**config.mk**
```make
export PLATFORM = ihp-sg13g2
export DESIGN_NAME = key_expander
export DESIGN_NICKNAME = d
export VERILOG_FILES = /design/src/rtl/key_expander.sv
export SDC_FILE = /design/constraint.sdc
export NUM_CORES = 2
export LEC_CHECK = 0
export BUFFER_PORTS_ARGS = -buffer_cell sg13g2_buf_2
export CAP_MARGIN = 5
export CELL_PAD_IN_SITES_DETAIL_PLACEMENT = 1
export CELL_PAD_IN_SITES_GLOBAL_PLACEMENT = 2
export CORE_MARGIN = 24
export CORE_UTILIZATION = 42
export DETAILED_ROUTE_END_ITERATION = 8
export HOLD_SLACK_MARGIN = 0.1
export PLACE_DENSITY_LB_ADDON = 0.1
export SLEW_MARGIN = 25
export SYNTH_ARGS = -nofsm -noshare
export SYNTH_HDL_FRONTEND = slang
export SYNTH_SLANG_ARGS = --single-unit
export TNS_END_PERCENT = 5
```
**constraint.sdc**
```tcl
create_clock -name clk -period 35 [get_ports clk]
set_input_delay 7 -clock clk [delete_from_list [all_inputs] [get_ports clk]]
set_output_delay 7 -clock clk [all_outputs]
set_load 0.005 [all_outputs]
```
**src/rtl/key_expander.sv**
```systemverilog
// AES-128 key schedule: captures a cipher key on a start edge, expands it into
// 11 round keys at one round per cycle, stores them and pulses chg_key_done.
// Ports:
//   clk, rst          - rising-edge clock, asynchronous active-high reset
//   change_key_start  - level request; its rising edge (in IDLE) starts expansion
//   key_in[127:0]     - cipher key, w0 = key_in[127:96] .. w3 = key_in[31:0]
//   rk_sel[3:0]       - round-key index 0..10 (11..15 read as zero)
//   rk_out[127:0]     - combinational read of the selected round key
//   chg_key_done      - one-cycle pulse once all 11 round keys are written
//   busy              - high while expanding and during the done cycle
//   keys_valid        - stored round keys belong to the most recently loaded key
module key_expander #(
  parameter int unsigned NR = 10,
  localparam int unsigned KEY_W = 128,
  localparam int unsigned SEL_W = 4
) (
  input  logic             clk,
  input  logic             rst,
  input  logic             change_key_start,
  input  logic [KEY_W-1:0] key_in,
  input  logic [SEL_W-1:0] rk_sel,
  output logic [KEY_W-1:0] rk_out,
  output logic             chg_key_done,
  output logic             busy,
  output logic             keys_valid
);

  localparam int unsigned RND_W = SEL_W;

  // Only the AES-128 schedule is implemented.
  if (NR != 10) begin : g_nr_check
    $error("key_expander: only NR=10 (AES-128) is supported");
  end

  localparam logic [7:0] SBOX [0:255] = '{
    8'h63, 8'h7c, 8'h77, 8'h7b, 8'hf2, 8'h6b, 8'h6f, 8'hc5, 8'h30, 8'h01, 8'h67, 8'h2b, 8'hfe, 8'hd7, 8'hab, 8'h76,
    8'hca, 8'h82, 8'hc9, 8'h7d, 8'hfa, 8'h59, 8'h47, 8'hf0, 8'had, 8'hd4, 8'ha2, 8'haf, 8'h9c, 8'ha4, 8'h72, 8'hc0,
    8'hb7, 8'hfd, 8'h93, 8'h26, 8'h36, 8'h3f, 8'hf7, 8'hcc, 8'h34, 8'ha5, 8'he5, 8'hf1, 8'h71, 8'hd8, 8'h31, 8'h15,
    8'h04, 8'hc7, 8'h23, 8'hc3, 8'h18, 8'h96, 8'h05, 8'h9a, 8'h07, 8'h12, 8'h80, 8'he2, 8'heb, 8'h27, 8'hb2, 8'h75,
    8'h09, 8'h83, 8'h2c, 8'h1a, 8'h1b, 8'h6e, 8'h5a, 8'ha0, 8'h52, 8'h3b, 8'hd6, 8'hb3, 8'h29, 8'he3, 8'h2f, 8'h84,
    8'h53, 8'hd1, 8'h00, 8'hed, 8'h20, 8'hfc, 8'hb1, 8'h5b, 8'h6a, 8'hcb, 8'hbe, 8'h39, 8'h4a, 8'h4c, 8'h58, 8'hcf,
    8'hd0, 8'hef, 8'haa, 8'hfb, 8'h43, 8'h4d, 8'h33, 8'h85, 8'h45, 8'hf9, 8'h02, 8'h7f, 8'h50, 8'h3c, 8'h9f, 8'ha8,
    8'h51, 8'ha3, 8'h40, 8'h8f, 8'h92, 8'h9d, 8'h38, 8'hf5, 8'hbc, 8'hb6, 8'hda, 8'h21, 8'h10, 8'hff, 8'hf3, 8'hd2,
    8'hcd, 8'h0c, 8'h13, 8'hec, 8'h5f, 8'h97, 8'h44, 8'h17, 8'hc4, 8'ha7, 8'h7e, 8'h3d, 8'h64, 8'h5d, 8'h19, 8'h73,
    8'h60, 8'h81, 8'h4f, 8'hdc, 8'h22, 8'h2a, 8'h90, 8'h88, 8'h46, 8'hee, 8'hb8, 8'h14, 8'hde, 8'h5e, 8'h0b, 8'hdb,
    8'he0, 8'h32, 8'h3a, 8'h0a, 8'h49, 8'h06, 8'h24, 8'h5c, 8'hc2, 8'hd3, 8'hac, 8'h62, 8'h91, 8'h95, 8'he4, 8'h79,
    8'he7, 8'hc8, 8'h37, 8'h6d, 8'h8d, 8'hd5, 8'h4e, 8'ha9, 8'h6c, 8'h56, 8'hf4, 8'hea, 8'h65, 8'h7a, 8'hae, 8'h08,
    8'hba, 8'h78, 8'h25, 8'h2e, 8'h1c, 8'ha6, 8'hb4, 8'hc6, 8'he8, 8'hdd, 8'h74, 8'h1f, 8'h4b, 8'hbd, 8'h8b, 8'h8a,
    8'h70, 8'h3e, 8'hb5, 8'h66, 8'h48, 8'h03, 8'hf6, 8'h0e, 8'h61, 8'h35, 8'h57, 8'hb9, 8'h86, 8'hc1, 8'h1d, 8'h9e,
    8'he1, 8'hf8, 8'h98, 8'h11, 8'h69, 8'hd9, 8'h8e, 8'h94, 8'h9b, 8'h1e, 8'h87, 8'he9, 8'hce, 8'h55, 8'h28, 8'hdf,
    8'h8c, 8'ha1, 8'h89, 8'h0d, 8'hbf, 8'he6, 8'h42, 8'h68, 8'h41, 8'h99, 8'h2d, 8'h0f, 8'hb0, 8'h54, 8'hbb, 8'h16
  };

  typedef enum logic [1:0] {
    ST_IDLE,
    ST_EXPAND,
    ST_DONE
  } state_t;

  // Four parallel S-box lookups.
  function automatic logic [31:0] sub_word(input logic [31:0] w);
    sub_word = {SBOX[w[31:24]], SBOX[w[23:16]], SBOX[w[15:8]], SBOX[w[7:0]]};
  endfunction

  // Round constant for round r (1..10).
  function automatic logic [7:0] rcon(input logic [RND_W-1:0] r);
    case (r)
      4'd1:    rcon = 8'h01;
      4'd2:    rcon = 8'h02;
      4'd3:    rcon = 8'h04;
      4'd4:    rcon = 8'h08;
      4'd5:    rcon = 8'h10;
      4'd6:    rcon = 8'h20;
      4'd7:    rcon = 8'h40;
      4'd8:    rcon = 8'h80;
      4'd9:    rcon = 8'h1b;
      4'd10:   rcon = 8'h36;
      default: rcon = 8'h00;
    endcase
  endfunction

  state_t           state_q;
  state_t           state_n;
  logic [RND_W-1:0] rnd_q;
  logic             start_q;
  logic [KEY_W-1:0] rk_q [0:NR];

  logic             trigger;
  logic             load;
  logic             expand_en;
  logic             last_rnd;
  logic [KEY_W-1:0] prev_rk;
  logic [KEY_W-1:0] next_rk;
  logic [31:0]      w3;
  logic [31:0]      t_word;
  logic [31:0]      n0, n1, n2, n3;

  assign trigger  = change_key_start & ~start_q;
  assign last_rnd = (rnd_q == RND_W'(NR));

  // State register.
  always_ff @(posedge clk or posedge rst) begin
    if (rst) state_q <= ST_IDLE;
    else     state_q <= state_n;
  end

  // Next-state and datapath controls.
  always_comb begin
    state_n   = state_q;
    load      = 1'b0;
    expand_en = 1'b0;
    case (state_q)
      ST_IDLE: begin
        if (trigger) begin
          load    = 1'b1;
          state_n = ST_EXPAND;
        end
      end
      ST_EXPAND: begin
        expand_en = 1'b1;
        if (last_rnd) state_n = ST_DONE;
      end
      ST_DONE: state_n = ST_IDLE;
      default: state_n = ST_IDLE;
    endcase
  end

  // Previous round key, selected by the current round counter.
  always_comb begin
    prev_rk = '0;
    for (int unsigned i = 0; i < NR; i++) begin
      if (rnd_q == RND_W'(i + 1)) prev_rk = rk_q[i];
    end
  end

  // One AES-128 key-schedule round.
  assign w3     = prev_rk[31:0];
  assign t_word = sub_word({w3[23:0], w3[31:24]}) ^ {rcon(rnd_q), 24'h0};
  assign n0     = prev_rk[127:96] ^ t_word;
  assign n1     = prev_rk[95:64]  ^ n0;
  assign n2     = prev_rk[63:32]  ^ n1;
  assign n3     = w3              ^ n2;
  assign next_rk = {n0, n1, n2, n3};

  // Round-key storage, round counter and registered status outputs.
  always_ff @(posedge clk or posedge rst) begin
    if (rst) begin
      for (int unsigned i = 0; i <= NR; i++) rk_q[i] <= '0;
      rnd_q        <= '0;
      start_q      <= 1'b0;
      keys_valid   <= 1'b0;
      chg_key_done <= 1'b0;
      busy         <= 1'b0;
    end else begin
      start_q      <= change_key_start;
      busy         <= (state_n != ST_IDLE);
      chg_key_done <= (state_n == ST_DONE);
      if (load) begin
        rk_q[0]    <= key_in;
        rnd_q      <= RND_W'(1);
        keys_valid <= 1'b0;
      end
      if (expand_en) begin
        for (int unsigned i = 1; i <= NR; i++) begin
          if (rnd_q == RND_W'(i)) rk_q[i] <= next_rk;
        end
        rnd_q <= last_rnd ? '0 : rnd_q + RND_W'(1);
        if (last_rnd) keys_valid <= 1'b1;
      end
    end
  end

  // Ungated read port; consumers qualify with keys_valid.
  always_comb begin
    rk_out = '0;
    for (int unsigned i = 0; i <= NR; i++) begin
      if (rk_sel == SEL_W'(i)) rk_out = rk_q[i];
    end
  end

endmodule

```
==> results.md <==
- Dpl hpwl: around 500,000 µm
- Hold crit path type: reg2reg
- Post-Syn Area: ~160,000 µm²
- Worst-skew pair later-pin latency: 0.47 ns
- Cell taking the most area after synthesis: dfrbpq_1
- CP Cell Sequence: buf_2 -> nand2_1 -> nor3_1 -> buf_1 -> buf_1 -> buf_1 -> buf_1 -> buf_1 -> buf_1 -> a22oi_1 -> and4_1 -> nand3_1 -> buf_2
- Post-CTS Setup Bufs: 0
- Status: complete, but fails checks
- Critical path arrival: approximately 10 ns
- Nets: between 10k and 15k
- First-pass GRT wire length: 852,900 µm
- Top post-synthesis cells by area: dfrbpq_1 (42%), o21ai_1 (9.4%), a22oi_1 (8.6%)
- Syn. warnings: 1
- Syn Nets: roughly 11k
- Tap Count: 0
- DRC Markers: 0
- GRT Total Usage: between 10% and 20%
- Gr ovfl total: 0
- Vias in the first global route: between 90k and 100k
- Crit. End Element: output port
- Largest net degree at the start of global routing: 17
- Startpoint Class: primary input
- Hold Path Depth: 2
- Yosys cell types: 39
- P&R area growth vs syn: 6.210%
- GPL Wtd Cong: ~0.57
- Relative slew slack: between 30% and 40%
- TNS Setup: 0 ns
- Hold Crit Start: rk_q[111]
- CP bufs+invs: 8
- Rows: approximately 160
- ANT nets after route: 0
- Total CTS buffers: approximately 230
- Routed Metal4 length: around 47,000 µm
- Clock slew at reported path FFs: 0.03 ns
- Crit Path Class: in2out
- Required @ worst endpoint: approximately 28 ns
- Fraction of layout cells with a size suffix above 1: approximately 4.7%
- Most frequent cell on the critical path: buf_1
- Yosys top cell area share: ~42%
- Max-fanout violation count: 2
- Reg-to-reg slack, setup: 27.57 ns
- Final worst path period share: 49.14%
- Sequential share of the synthesized area: between 40 and 50%
- Htree depth: 5
- Starting Density: roughly 42%
- R2R Path End: rk_q[428]
- # IOs: approximately 270
- # clock sinks: approximately 1.4k
- DR vias: about 96k
- Worst r2r src: rnd_q[3]
- Syn avg cell area: around 15 µm²
- Clk buf depth: 4
- Core outline area: 386,800 µm²
- RSZ-0062 raised after global routing: false
- CP top delay family: buffers and inverters
- Synthesized flop and latch total: approximately 1.4k
- MaxCap Viol Count: 0
- Layout Skew: 0.02862 ns
- Horiz. Die Dim: 672.1 µm
- Violated checks: fanout limit
- Worst-margin pin slew: 1.651 ns
- WHS Endpoint: rk_q[111]
- Post-CTS resize count: 0
- Tmin final: 17.20 ns
- Max Freq: roughly 58 MHz
- Initial DRC count: 9,048
- Drt pass-1 iters: 5
- Worst reg2reg path depth: 20
- Hold_buf cts: 0
- CP max FO: 8
- Initial antenna violation count: 4
- Drt total wl: around 600,000 µm
- Metal3 routed WL: 290,700 µm
- Syn Inst Count: between 10k and 15k
- Vias per cell: about 8.2
- Port bufs: 265
- Final Hold Fails: 0
- Setup Viol. Count Final: 0
- Crit path max-delay cell type: nor3_1
- Slew Viols, Final: 0
- Routed length per instance: ~53 µm
- Largest stage delay, worst path: around 0.53 ns
- Die ar.: 451,700 µm²
- CTS tree: built
- Root Buffer: buf_16
- Synth Flop Type: dfrbpq_1
- Die H: between 600 and 700 µm
- WL Metal2: approximately 280,000 µm
- Fillers: roughly 27k
synth_stat cells (all sizes together), types with 165 or more instances:
cell and number:
nand4 195, dfrbpq 1417, a21oi 334, nor2 495
and4 165, nor3 187, a22oi 1301, nand3 541
o21ai 1700, nand2 1814, mux2 253, a221oi 220
buf 1452
cell families (layout without fill, tap and decap cells):
kind of cell | after synthesis | after routing | synth area share, %
other cells | 0 | 1 | 0
xor+xnor | 179 | 179 | 1.589
buf+inv | 1503 | 2351 | 10.10
compound gates | 3633 | 3633 | 22.47
simple gates | 3903 | 3903 | 20.51
flops | 1417 | 1417 | 42.45
mux | 256 | 256 | 2.877
tightest hold or removal path: cells and delay by family, from the launching register on:
kind,cells,cell delay (ns)
flops,1,0.17
simple gates,1,0.04
compound gates,1,0.04
layer usage:
layer   GRT usage (%)  vias up  part of all wire (%)
Metal3          28.70     5356                    47
Metal5         0.1512        -                  0.55
Metal2          37.93    48525                    45
Metal1              -    42196                     -
Metal4          1.340      279                   7.5
layout by cell type (no fill, tap or decap), types with 55 or more instances in the layout:
master    Yosys  routed
dfrbpq_1   1417    1417
mux2_1      253     253
buf_1       665    1790
a21oi_1     334     334
a22oi_1    1301    1301
a221oi_1    220     220
buf_16        5     241
nand4_1     195     195
nand3b_1     82      82
and4_1      165     165
and2_1       84      84
nand2_1    1807    1807
nor4_1       89      89
a21o_1       78      78
nand3_1     541     541
nor3_1      182     182
o21ai_1    1700    1700
nor2b_1      55      55
nand2b_1     59      59
buf_2       309     266
nor2_1      473     473
xnor2_1     143     143
worst max-delay path by stage:
stage                         start          to  slack [ns]  cells past startpoint
after floorplan                 rst        busy        4.09                      1
after global placement    rk_sel[1]  rk_out[22]       18.15                     13
after detailed placement  rk_sel[1]  rk_out[22]       17.99                     13
after CTS                 rk_sel[1]  rk_out[22]       17.97                     13
after global routing      rk_sel[1]  rk_out[22]       17.75                     13
final                     rk_sel[1]  rk_out[11]       17.80                     13
sequential cells by signal, indices dropped and copies added (netlist names):
name          count
state_q           1
keys_valid        1
rk_q           1408
start_q           1
rnd_q             4
chg_key_done      1
busy              1
per-stage QoR:
step           setup WS [ns]  utilization (%)  instances  area, µm²  hold WS [ns]
2_1_floorplan          4.091                -      10891     163600        0.2629
3_3_place_gp           18.15            42.07      11495     162700        0.2715
3_5_place_dp           17.99            42.07      11495     162700        0.2771
4_1_cts                17.97            44.91      11739     173700        0.2848
5_1_grt                17.75            44.91      11739     173700        0.2999
6_report               17.80            44.91      11740     173700        0.2856
area by class of cell:
| class | count | area, µm² | share of cell area, % |
|---|---|---|---|
| diodes | 1 | 5.443 | 0.003133 |
| clock buffers | 243 | 10980 | 6.320 |
| clock inverters | 1 | 5.443 | 0.003133 |
| inverters | 51 | 281.2 | 0.1619 |
| multi-input cells | 7971 | 77630 | 44.69 |
| flip-flops and latches | 1417 | 69420 | 39.96 |
| repair buffers | 2056 | 15400 | 8.867 |
Power is left out: the tool's default activity adds up to more than one toggle a clock period on the data nets, which glitch-free logic cannot reach.
